===== src/rtl/beat_grid_pkg.sv =====
// Shared keycode map, step-key table, decode helpers and transport state type
// for the beat grid sequencer.
package beat_grid_pkg;

   localparam logic [7:0] KEY_CH0       = 8'h1E;  // '1'; channel keys run '1'..'8'
   localparam logic [7:0] KEY_CH_LAST   = 8'h25;  // '8'
   localparam logic [7:0] KEY_CLEAR_ALL = 8'h27;  // '0'
   localparam logic [7:0] KEY_CLEAR_CH  = 8'h2A;  // Backspace
   localparam logic [7:0] KEY_SPACE     = 8'h2C;
   localparam logic [7:0] KEY_ENTER     = 8'h28;

   // Step keys Q W E R T Y U I O P [ ] A S D F; entry i is step i
   localparam logic [15:0][7:0] STEP_KEYS = {
      8'h09, 8'h07, 8'h16, 8'h04, 8'h30, 8'h2F, 8'h13, 8'h12,
      8'h0C, 8'h18, 8'h1C, 8'h17, 8'h15, 8'h08, 8'h1A, 8'h14
   };

   typedef enum logic {STOP, RUN} transport_t;

   // {valid, step index 0..15}
   function automatic logic [4:0] step_index(input logic [7:0] k);
      logic [4:0] r;
      r = 5'd0;
      for (int i = 0; i < 16; i++)
         if (k == STEP_KEYS[i]) r = {1'b1, 4'(i)};
      return r;
   endfunction

   // {valid, channel index 0..7}
   function automatic logic [3:0] ch_index(input logic [7:0] k);
      logic [7:0] d;
      d = k - KEY_CH0;
      return (k >= KEY_CH0 && k <= KEY_CH_LAST) ? {1'b1, d[2:0]} : 4'd0;
   endfunction

endpackage


===== src/rtl/beat_grid_sequencer_key_press_detect.sv =====
// Key press edge detector: a key acts once on the cycle its code first
// appears; holding it, or returning to 8'h00, produces nothing.
module key_press_detect (
   input  logic       Clk,
   input  logic       Reset_n,
   input  logic [7:0] keycode,
   output logic       press,
   output logic [7:0] key_code_q
);

   // Remember last cycle's keycode
   always_ff @(posedge Clk or negedge Reset_n) begin
      if (!Reset_n) key_code_q <= 8'h00;
      else          key_code_q <= keycode;
   end

   assign press = (keycode != 8'h00) && (keycode != key_code_q);

endmodule


===== src/rtl/beat_grid_sequencer.sv =====
// Beat grid sequencer: HID-keyed drum pattern editor with step playback.
// Build option: define BEAT_GRID_TOGGLE_EN to make step keys toggle bits;
// otherwise step keys only set bits and the clear keys remove them.
// Reset_n is expected to be released synchronously to Clk upstream.
module beat_grid_sequencer
   import beat_grid_pkg::*;
#(
   parameter  int NUM_CH    = 4,
   parameter  int NUM_STEPS = 12,
   localparam int CH_W      = $clog2(NUM_CH)    > 0 ? $clog2(NUM_CH)    : 1,
   localparam int ST_W      = $clog2(NUM_STEPS) > 0 ? $clog2(NUM_STEPS) : 1
) (
   input  logic                        Clk,
   input  logic                        Reset_n,
   input  logic [7:0]                  keycode,
   input  logic                        step_tick,
   output logic [CH_W-1:0]             channelnum,
   output logic                        GO,
   output logic [NUM_CH*NUM_STEPS-1:0] pattern,
   output logic [ST_W-1:0]             playhead,
   output logic                        running,
   output logic [NUM_CH-1:0]           hit,
   output logic                        hit_valid
);

   logic                                  press;
   logic [7:0]                            unused_key_q;  // previous code, not needed here
   transport_t                            state_q;
   logic [NUM_CH-1:0][NUM_STEPS-1:0]      pat_q, pat_d;
   logic [CH_W-1:0]                       channelnum_q;
   logic                                  go_q;
   logic [ST_W-1:0]                       playhead_q;
   logic [NUM_CH-1:0]                     hit_q, col;
   logic                                  hit_valid_q;
   logic [4:0]                            st_dec;
   logic [3:0]                            ch_dec;
   logic [ST_W-1:0]                       st_idx;
   logic                                  ch_ok, st_ok, space_p, enter_p, clr_all_p, clr_ch_p;
   logic                                  tick_play;

   key_press_detect u_kpd (
      .Clk        (Clk),
      .Reset_n    (Reset_n),
      .keycode    (keycode),
      .press      (press),
      .key_code_q (unused_key_q)
   );

   // Single-key decode; every action is qualified by a fresh press
   assign st_dec    = step_index(keycode);
   assign ch_dec    = ch_index(keycode);
   assign st_idx    = ST_W'(st_dec[3:0]);
   assign ch_ok     = press && ch_dec[3] && (int'(ch_dec[2:0]) < NUM_CH);
   assign st_ok     = press && st_dec[4] && (int'(st_dec[3:0]) < NUM_STEPS);
   assign space_p   = press && (keycode == KEY_SPACE);
   assign enter_p   = press && (keycode == KEY_ENTER);
   assign clr_all_p = press && (keycode == KEY_CLEAR_ALL);
   assign clr_ch_p  = press && (keycode == KEY_CLEAR_CH);
   // A Space press on a tick cycle suppresses the hit in both directions
   assign tick_play = step_tick && (state_q == RUN) && !space_p;

   // Next pattern: at most one edit per cycle since only one key is decoded
   always_comb begin
      pat_d = pat_q;
      if (clr_all_p)
         pat_d = '0;
      else if (clr_ch_p)
         pat_d[channelnum_q] = '0;
      else if (st_ok) begin
`ifdef BEAT_GRID_TOGGLE_EN
         pat_d[channelnum_q][st_idx] = ~pat_q[channelnum_q][st_idx];
`else
         pat_d[channelnum_q][st_idx] = 1'b1;
`endif
      end
   end

   // Column under the playhead, taken from the pre-edit pattern
   always_comb begin
      col = '0;
      for (int c = 0; c < NUM_CH; c++) col[c] = pat_q[c][playhead_q];
   end

   // Transport FSM, editor state and playback registers
   always_ff @(posedge Clk or negedge Reset_n) begin
      if (!Reset_n) begin
         state_q      <= STOP;
         pat_q        <= '0;
         channelnum_q <= '0;
         go_q         <= 1'b0;
         playhead_q   <= '0;
         hit_q        <= '0;
         hit_valid_q  <= 1'b0;
      end else begin
         if (space_p) state_q <= (state_q == STOP) ? RUN : STOP;
         go_q <= ch_ok;
         if (ch_ok) channelnum_q <= CH_W'(ch_dec[2:0]);
         pat_q       <= pat_d;
         hit_valid_q <= tick_play;
         if (tick_play) hit_q <= col;
         // Enter beats the tick advance, but the tick still plays the old column
         if (enter_p)
            playhead_q <= '0;
         else if (tick_play)
            playhead_q <= (playhead_q == ST_W'(NUM_STEPS - 1)) ? '0 : playhead_q + 1'b1;
      end
   end

   assign channelnum = channelnum_q;
   assign GO         = go_q;
   assign pattern    = pat_q;
   assign playhead   = playhead_q;
   assign running    = (state_q == RUN);
   assign hit        = hit_q;
   assign hit_valid  = hit_valid_q;

endmodule


===== config.mk =====
export PLATFORM = ihp-sg13g2
export DESIGN_NAME = beat_grid_sequencer
export DESIGN_NICKNAME = d
export VERILOG_FILES = /design/src/rtl/beat_grid_pkg.sv /design/src/rtl/beat_grid_sequencer_key_press_detect.sv /design/src/rtl/beat_grid_sequencer.sv
export SDC_FILE = /design/constraint.sdc
export NUM_CORES = 1
export LEC_CHECK = 0
export ABC_AREA = 1
export BUFFER_PORTS_ARGS = -buffer_cell sg13g2_buf_2
export CAP_MARGIN = 25
export CORE_ASPECT_RATIO = 1.5
export CORE_MARGIN = 20
export CORE_UTILIZATION = 50
export DETAILED_ROUTE_END_ITERATION = 8
export PLACE_DENSITY = 0.84
export SLEW_MARGIN = 40
export SYNTH_ARGS = -nofsm -noshare
export SYNTH_HDL_FRONTEND = slang
export SYNTH_SLANG_ARGS = --single-unit

===== constraint.sdc =====
create_clock -name Clk -period 2 [get_ports Clk]
set_input_delay 0.4 -clock Clk [delete_from_list [all_inputs] [get_ports Clk]]
set_output_delay 0.4 -clock Clk [all_outputs]
set_load 0.01 [all_outputs]

==> run_results.csv, run 1 <==
group,metric,value,unit
outcome,status,"complete, but fails checks",
outcome,failed_checks,"max-fanout violations",
logic_synthesis,synth_cells,590,
routing,drt-metal2-wl,9230,um
logic_synthesis,synth_commonest_cells,"135 x nand2_1, 75 x a21oi_1, 75 x nand3_1",
timing,tns,0,ns
logic_synthesis,postSynthAreaPerCell,13.4,um2
timing,rsz0062_at_grt,"false",
floorplan,fp.dieW,142,um
grt,antenna_found_initial,0,
floorplan,coreArea,15100,um2
clocking,ctsLongestPathBuffers,2,
placed_design,io_buffers,71,
floorplan,num_io_pins,72,
logic_synthesis,yosys_most_used_dff,"dfrbpq_1",
finish,area_growth,19.0,%
clocking,htreeDepth,4,
logic_synthesis,synth_area,7880,um2
routing,viasPerCell,6.17,
routing,drtAntennaViolNets,0,
clocking,path_clk_slew,0.03,ns
timing,drv_fanout,1,
logic_synthesis,syn_nets,601,
grt,grt_pass1_wl,27600,um
logic_synthesis,synth_cell_types,27,
placed_design,dp_hpwl,14100,um
logic_synthesis,synth-xor-area-share,0.0203,
finish,final_nets,721,
clocking,postCtsHoldBufs,0,
timing,min_period,1.66,ns
logic_synthesis,synth_seq_cells,69,
worst_setup_path,reg2reg_depth,10,
logic_synthesis,synth_top_cells_by_area,"dfrbpq_1 43%, nand2_1 12%, a21oi_1 8.6%, nand3_1 8.6%, nor2_1 6.5%",
worst_setup_path,crit_family,"simple AND/OR/NAND/NOR gates",
pwr,powerDensity,486,nW/um2
logic_synthesis,synthMuxAreaShare,0,
logic_synthesis,synth.most_common_cell,"nand2_1",
run,maxCapViolations,0,
timing,setup_violations,0,
logic_synthesis,yosysWarnings,1,
grt,grt.total_usage,0.0911,
grt,first_global_vias,4097,
clocking,clk_latency,0.30,ns
placed_design,gp_congestion,0.514,
pwr,vdd.ir_drop.worst,9340,uV
worst_setup_path,cp-start-kind,"input port",
clocking,cts-root-buf,"buf_8",
placed_design,pre_cts_ws,0.0978,ns
worst_setup_path,worstPathRequired,2.18,ns
logic_synthesis,synth_simple_gate_area_frac,0.343,
timing,tightest_slew,0.343,ns
finish,design_area,9370,um2
finish,n_fill_cell,837,
timing,fin_hold_ws,0.223,ns
routing,dr.pass1.iters,4,
worst_setup_path,max_stage_delay,0.19,ns
routing,wl_metal4,1700,um
routing,drtIter0Drc,367,
logic_synthesis,synth_compound_area_frac,0.121,
clocking,post-cts-setup-buffers,0,
logic_synthesis,ys_seq_area_frac,0.429,
timing,postLayoutSetupSlackWorst,0.339,ns
grt,grt_max_degree,17,
worst_setup_path,cpMaxStageDelayCell,"buf_1",
logic_synthesis,yosysTopAreaCell,"dfrbpq_1",
worst_setup_path,critPathMaxFanout,8,
timing,hold_violations,0,
floorplan,initial_core_util,0.523,
floorplan,rows,39,
timing,fmax,602,MHz
timing,slew_headroom,0.863,
clocking,cts.sinks,69,
timing,drv_slew,0,
worst_setup_path,cp.depth,14,
routing,drc_errors,0,
floorplan,fp.dieH,194,um
floorplan,dieArea,27600,um2
timing,min_period_over_period,0.830,
finish,final_cells,719,
grt,overflow,0,
routing,vias,4439,
finish,antennaDiodeCount,0,
logic_synthesis,yosys.area.top_type_share,0.429,
clocking,cts_buffers,17,
routing,wl_per_cell,25.1,um
worst_setup_path,worst-path-buf-inv,4,
placed_design,placed_cell_area,8560,um2
worst_setup_path,worst-setup-path-type,"in -> reg",
worst_hold_path,holdCritPathClass,"in -> reg",
logic_synthesis,synth_comb_area_leader,"simple AND/OR/NAND/NOR gates",
floorplan,tap-cell-count,0,
worst_setup_path,path_cells,"buf_2, nor2_1, nand3_1, buf_1, nor2_2, nor2_1, nand2_1, nor2_2, nand3_1, nand2_2, buf_1, buf_1, nand3_1, nand2_1",
worst_setup_path,cp-end-kind,"flop",
placed_design,place_inst,691,
routing,wl_metal3,7080,um
worst_setup_path,crit_arrival,1.84,ns
clocking,cts_resized,0,
clocking,cts_tree,"built",
worst_hold_path,holdPathStages,1,
worst_setup_path,regToRegSetupSlack,0.55,ns
timing,clock_skew,0.0124,ns
pwr,p_leak,406,nW
finish,drive_gt1_frac,0.164,
routing,routed_wl,18000,um
==> cell type report <==
| class | count | area [um2] | share of cell area |
|---|---|---|---|
| clock inverters | 11 | 59.9 | 0.00639 |
| clock buffers | 17 | 749 | 0.0800 |
| inverters | 36 | 212 | 0.0227 |
| repair buffers | 140 | 1150 | 0.123 |
| flip-flops and latches | 69 | 3380 | 0.361 |
| multi-input cells | 446 | 3820 | 0.408 |
==> worst reg2reg max path: stages, from the launching register on <==
cell and delay, ns:
dfrbpq_1 0.18, xnor2_1 0.09, nand2_1 0.09, nor2_1 0.07, nand2_1 0.10, nand3_1 0.08
or2_1 0.15, buf_1 0.20, buf_1 0.20, nand3_1 0.12, nand2_1 0.06
==> registers in the layout (all words and copies together) (netlist names) <==
register,cells
hit,4
channelnum,2
running,1
GO,1
playhead,4
pattern,48
hit_valid,1
u_kpd.key_code_q,8
==> path summary, 6_finish.rpt <==
kind | end | startpoint
setup / recovery | pattern[31]$_DFFE_PN0P_ | keycode[6]
setup reg to reg | pattern[31]$_DFFE_PN0P_ | u_kpd.key_code_q[2]$_DFF_PN0_
hold / removal | u_kpd.key_code_q[5]$_DFF_PN0_ | keycode[5]
max in group asynchronous | pattern[2]$_DFFE_PN0P_ | Reset_n
min in group asynchronous | pattern[42]$_DFFE_PN0P_ | Reset_n
hold reg to reg | hit[3]$_DFFE_PN0P_ | hit[3]$_DFFE_PN0P_
==> power by group <==
part           internal (mW)  switching, mW
Combinational          0.274          0.489
Clock                   1.21          0.488
Sequential              2.03         0.0659
==> routing by layer <==
| metal | GRT usage | vias up | part of all wire |
|---|---|---|---|
| Metal5 | 0 | - | 0.0016 |
| Metal4 | 0.00898 | 6 | 0.094 |
| Metal3 | 0.122 | 251 | 0.39 |
| Metal2 | 0.250 | 1954 | 0.51 |
| Metal1 | - | 2228 | - |
==> through the flow <==
step            util  power, mW
3_5_place_dp   0.568       2.86
4_1_cts        0.622       4.57
3_3_place_gp   0.568       2.82
6_report       0.622       4.55
5_1_grt        0.622       4.74
2_1_floorplan      -       2.59
==> layout by cell type (no fill, tap or decap) <==
cell type	n
buf_8	1
inv_2	6
a21o_1	2
nor2b_1	4
and2_1	2
nor2_1	71
or2_1	1
inv_4	1
nand3_1	75
xor2_1	2
dfrbpq_1	69
buf_1	66
nand2_2	4
nand4_1	2
a21oi_1	75
buf_2	74
nand2b_2	1
a21oi_2	1
xnor2_1	9
nor3_1	5
nand2b_1	17
buf_16	16
nor2_2	8
inv_1	40
o21ai_1	26
nand2_1	135
nor3_2	6
==> cells by family (layout without fill, tap and decap cells) <==
| group | Yosys count | after routing |
|---|---|---|
| buf+inv | 75 | 204 |
| flops | 69 | 69 |
| compound gates | 104 | 104 |
| xor+xnor | 11 | 11 |
| simple gates | 331 | 331 |
(Power assumes the default switching activity.)
==> run 2, diff against run 1 <==
--- a/config.mk
+++ b/config.mk
@@ -12,7 +12,7 @@
 export CORE_MARGIN = 20
 export CORE_UTILIZATION = 50
 export DETAILED_ROUTE_END_ITERATION = 8
-export PLACE_DENSITY = 0.84
+export PLACE_DENSITY = 0.87
 export SLEW_MARGIN = 40
 export SYNTH_ARGS = -nofsm -noshare
 export SYNTH_HDL_FRONTEND = slang
==> constraint.sdc (replaced) <==
create_clock -name Clk -period 1.5 [get_ports Clk]
set_input_delay 0.3 -clock Clk [delete_from_list [all_inputs] [get_ports Clk]]
set_output_delay 0.3 -clock Clk [all_outputs]
set_load 0.01 [all_outputs]
==> run 2 against run 1 <==
Effect of this change: the run still ends with max-fanout violations unresolved; clock skew decreased by 0.0064 ns; critical path type unchanged; non-clock buffer count up 40; worst setup slack worse by 0.22 ns; first-iteration DRC count down 0.82%.
==> run_results.csv, run 2 (synthesis results as in run 1) <==
group,metric,value,unit
pwr,vdd.ir_drop.worst,7870,uV
pwr,p_leak,387,nW
floorplan,dieArea,27600,um2
worst_setup_path,worst-setup-path-type,"in -> reg",
placed_design,placed_cell_area,9150,um2
routing,vias,4627,
finish,antennaDiodeCount,0,
pwr,powerDensity,614,nW/um2
clocking,cts_resized,0,
finish,final_cell_mix,"135 x nand2_1, 91 x buf_2, 75 x a21oi_1, 75 x nand3_1, 71 x nor2_1",
timing,fmax,725,MHz
placed_design,gp_congestion,0.514,
routing,dr.pass1.iters,5,
grt,antenna_found_initial,0,
finish,final_common_cell,"nand2_1",
clocking,ctsLongestPathBuffers,2,
worst_setup_path,crit_family,"simple AND/OR/NAND/NOR gates",
worst_setup_path,cp-end-kind,"flop",
worst_setup_path,regToRegStartpoint,"u_kpd.key_code_q[0]$_DFF_PN0_",
placed_design,pre_cts_ws,-0.119,ns
worst_setup_path,cpMaxStageDelayCell,"nand3_1",
routing,wl_per_cell,24.5,um
floorplan,rows,39,
timing,tns,0,ns
worst_setup_path,critPathMaxFanout,7,
worst_setup_path,max_stage_delay,0.16,ns
clocking,htreeDepth,4,
worst_setup_path,worstPathRequired,1.67,ns
worst_hold_path,holdCritPathClass,"in -> reg",
finish,area_growth,26.4,%
worst_setup_path,crit_arrival,1.55,ns
worst_setup_path,worstSetupEndpoint,"pattern[42]$_DFFE_PN0P_",
timing,hold_violations,0,
timing,drv_fanout,1,
timing,drv_slew,0,
clocking,cts-root-buf,"buf_8",
worst_setup_path,reg2reg_depth,11,
grt,grt_max_degree,17,
timing,min_period_over_period,0.920,
clocking,cts_buffers,17,
placed_design,dp_hpwl,14400,um
routing,viasPerCell,6.10,
finish,drive_gt1_frac,0.208,
worst_setup_path,startpoint,"keycode[1]",
clocking,clk_latency,0.29,ns
clocking,path_clk_slew,0.03,ns
floorplan,coreArea,15100,um2
grt,first_global_vias,4250,
floorplan,num_io_pins,72,
worst_setup_path,cp-start-kind,"input port",
timing,slew_headroom,0.901,
clocking,cts_tree,"built",
worst_setup_path,worst-path-buf-inv,3,
floorplan,tap-cell-count,0,
worst_setup_path,cp.depth,11,
run,maxCapViolations,0,
placed_design,io_buffers,71,
routing,drtAntennaViolNets,0,
timing,postLayoutSetupSlackWorst,0.121,ns
timing,fin_hold_ws,0.126,ns
worst_setup_path,regToRegSetupSlack,0.14,ns
pwr,total_power,6.11,mW
finish,final_nets,761,
worst_setup_path,cp_common_cell,"buf_2",
finish,n_fill_cell,754,
finish,largest_reg_flops,48,
worst_setup_path,r2r_end,"pattern[42]$_DFFE_PN0P_",
timing,min_period,1.38,ns
grt,grt_pass1_wl,28600,um
timing,setup_violations,0,
finish,fin_util,0.661,
routing,drtIter0Drc,364,
timing,rsz0062_at_grt,"false",
outcome,status,"complete, but fails checks",
timing,tightest_slew,0.249,ns
finish,final_cells,759,
floorplan,fp.dieW,142,um
worst_setup_path,path_cells,"buf_2, nor2_2, nand3_1, nand2b_2, and2_1, and2_1, nand2_2, buf_2, buf_2, nand3_1, nand2_1",
clocking,post-cts-setup-buffers,0,
grt,overflow,0,
routing,routed_wl,18600,um
grt,grt.total_usage,0.0944,
floorplan,initial_core_util,0.523,
floorplan,fp.dieH,194,um
timing,clock_skew,0.00605,ns
clocking,postCtsHoldBufs,0,
routing,drc_errors,0,
placed_design,place_inst,731,
finish,design_area,9960,um2
clocking,cts.sinks,69,
outcome,failed_checks,"max-fanout violations",
## run 2: cell count changes in the layout (fill, tap and decap cells not counted)
cell,delta
buf_2,+17
buf_4,+12
buf_8,+11
## run 2: final cells by class
class | count | area [um2] | area share
multi-input cells | 446 | 3820 | 0.383
clock buffers | 17 | 749 | 0.0752
clock inverters | 11 | 59.9 | 0.00601
inverters | 36 | 212 | 0.0213
flip-flops and latches | 69 | 3380 | 0.339
repair buffers | 180 | 1740 | 0.175
## run 2: how the worst min path moves through the flow
stage	startpoint	end	slack [ns]	depth (start not counted)
2_1_floorplan	hit[0]$_DFFE_PN0P_	hit[0]$_DFFE_PN0P_	0.29	2
3_3_place_gp	hit[3]$_DFFE_PN0P_	hit[3]$_DFFE_PN0P_	0.27	2
3_5_place_dp	hit[2]$_DFFE_PN0P_	hit[2]$_DFFE_PN0P_	0.28	2
4_1_cts	keycode[5]	u_kpd.key_code_q[5]$_DFF_PN0_	0.12	1
5_1_grt	keycode[5]	u_kpd.key_code_q[5]$_DFF_PN0_	0.11	1
6_report	keycode[5]	u_kpd.key_code_q[5]$_DFF_PN0_	0.13	1
## run 2: power breakdown
part / total, mW / switching [mW] / internal, mW
clock network: 2.27 / 0.652 / 1.62
logic: 1.05 / 0.646 / 0.404
registers: 2.80 / 0.0945 / 2.70
total: 6.11 / 1.39 / 4.72
## run 2: layer usage
metal / GRT usage / wire length [um]
Metal2: 0.265 / 9830
Metal4: 0.00661 / 1530
Metal5: 0 / 59
Metal3: 0.124 / 7150
==> run 3, diff against run 2 <==
--- a/config.mk
+++ b/config.mk
@@ -9,7 +9,6 @@
 export BUFFER_PORTS_ARGS = -buffer_cell sg13g2_buf_2
 export CAP_MARGIN = 25
 export CORE_ASPECT_RATIO = 1.5
-export CORE_MARGIN = 20
 export CORE_UTILIZATION = 50
 export DETAILED_ROUTE_END_ITERATION = 8
 export PLACE_DENSITY = 0.87
==> run 3 against run 2 <==
Effect of this change: the run still ends with max-fanout violations unresolved; combinational power about the same; die area decreased by 6.0%; final cell count decreased by 1.1%; cell area decreased by 2.1%; worst setup slack improved by 0.033 ns; via count increased by 2.1%; clock-buffer cell count unchanged; hold slack got worse by 0.0085 ns; maximum frequency increased by 2.4%; largest cell class unchanged; clock power about the same; register-to-register slack improved by 0.03 ns; largest power group unchanged; critical path depth increased by 3.
==> run_results.csv, run 3 (synthesis results as in run 1) <==
group,metric,value,unit
routing,wl_metal3,7120,um
routing,wl_per_cell,25.3,um
timing,drv_slew,0,
pwr,pwr-share-comb,0.169,
grt,first_global_vias,4418,
timing,rsz0062_at_grt,"false",
finish,antennaDiodeCount,0,
routing,drc_errors,0,
routing,top_layer,"Metal5",
clocking,postCtsHoldBufs,0,
timing,setup_violations,0,
clocking,cts-root-buf,"buf_8",
placed_design,dp_hpwl,14800,um
grt,grt.total_usage,0.102,
routing,routed_wl,19000,um
pwr,pwr-share-seq,0.460,
clocking,cts_tree,"built",
worst_setup_path,cp-end-kind,"flop",
finish,design_area,9750,um2
grt,overflow,0,
clocking,path_clk_slew,0.03,ns
floorplan,coreArea,15400,um2
timing,min_period,1.35,ns
clocking,cts.sinks,69,
pwr,p_leak,416,nW
run,maxCapViolations,0,
placed_design,gp_congestion,0.527,
floorplan,rows,40,
routing,drtIter0Drc,377,
timing,clock_skew,0.0151,ns
pwr,p_int,4.70,mW
timing,hold_violations,0,
worst_setup_path,worst-setup-path-type,"in -> reg",
worst_setup_path,worstPathRequired,1.67,ns
floorplan,dieArea,25900,um2
finish,largest_reg_flops,48,
floorplan,num_io_pins,72,
floorplan,fp.dieW,137,um
timing,drv_fanout,1,
timing,fin_hold_ws,0.117,ns
clocking,htreeDepth,4,
finish,fin_util,0.634,
grt,grt_max_degree,17,
finish,area_growth,23.8,%
finish,final_cell_mix,"135 x nand2_1, 96 x buf_2, 75 x a21oi_1, 75 x nand3_1, 71 x nor2_1",
pwr,total_power,6.09,mW
worst_hold_path,holdCritPathClass,"in -> reg",
pwr,vdd.ir_drop.worst,7460,uV
clocking,ctsLongestPathBuffers,2,
outcome,failed_checks,"max-fanout violations",
worst_setup_path,critPathMaxFanout,8,
timing,min_period_over_period,0.898,
pwr,swShare,0.228,
worst_setup_path,cp-start-kind,"input port",
finish,final_common_cell,"nand2_1",
clocking,clk_latency,0.30,ns
placed_design,placed_cell_area,8940,um2
timing,tightest_slew,0.244,ns
grt,antenna_found_initial,0,
routing,drtAntennaViolNets,0,
routing,drt-metal2-wl,9940,um
grt,grt_pass1_wl,29800,um
timing,fmax,742,MHz
outcome,status,"complete, but fails checks",
placed_design,io_buffers,71,
routing,dr.pass1.iters,5,
floorplan,fp.dieH,189,um
clocking,cts_buffers,17,
finish,drive_gt1_frac,0.200,
finish,final_nets,753,
routing,vias,4726,
floorplan,tap-cell-count,0,
pwr,powerDensity,624,nW/um2
floorplan,initial_core_util,0.512,
routing,wl_metal4,1910,um
worst_setup_path,crit_arrival,1.52,ns
pwr,switching_power,1.39,mW
routing,viasPerCell,6.29,
timing,slew_headroom,0.903,
pwr,p_clk_frac,0.371,
run 3: what timing repair did:
item                                    CTS  global route
endpoints found under the setup margin    0             1
gates resized for setup                   0             1
setup buffers                             0             0
run 3: path summary, 6_finish.rpt:
path,startpoint,endpoint,slack [ns],depth (start not counted)
max,keycode[1],pattern[45]$_DFFE_PN0P_,0.15,14
min,keycode[6],u_kpd.key_code_q[6]$_DFF_PN0_,0.12,1
max reg2reg,u_kpd.key_code_q[1]$_DFF_PN0_,pattern[31]$_DFFE_PN0P_,0.17,11
min reg2reg,hit[3]$_DFFE_PN0P_,hit[3]$_DFFE_PN0P_,0.29,2
max in group asynchronous,Reset_n,pattern[2]$_DFFE_PN0P_,0.73,4
min in group asynchronous,Reset_n,pattern[46]$_DFFE_PN0P_,0.23,1
run 3: power groups by stage:
stage	logic [mW]	clock network, mW	registers, mW
2_1_floorplan	0.642	0	2.81
3_3_place_gp	0.969	0	2.81
3_5_place_dp	1.01	0	2.82
4_1_cts	1.02	2.29	2.80
5_1_grt	1.14	2.38	2.81
6_report	1.03	2.26	2.80
run 3: area by class of cell:
class                   count  area (um2)
inverters                  36         212
repair buffers            172        1530
fillers                   790        5630
flip-flops and latches     69        3380
multi-input cells         446        3820
clock inverters            11        59.9
clock buffers              17         749
run 3: layer usage:
metal   GRT usage  vias up
Metal5          0        -
Metal4     0.0171        8
Metal3      0.129      303
Metal2      0.285     2121
Metal1          -     2294
run 3: stage by stage:
step,cells,worst slack (ns),setup TNS (ns)
after floorplan,590,0.0501,0
after global placement,722,-0.0652,-1.66
after detailed placement,723,-0.161,-5.00
after CTS,751,0.140,0
after global routing,751,0.0249,0
final,751,0.153,0
run 3: worst max-delay path: stages:
cell and delay (ns):
buf_2 0.11, nor2_2 0.14, nand3_1 0.12, buf_1 0.10, nor2_2 0.07, nor2_1 0.05
nand2_1 0.05, nor2_2 0.04, nand3_1 0.04, nand2_2 0.08, nand2_2 0.12, buf_2 0.15
nand2_1 0.09, nand2_1 0.05
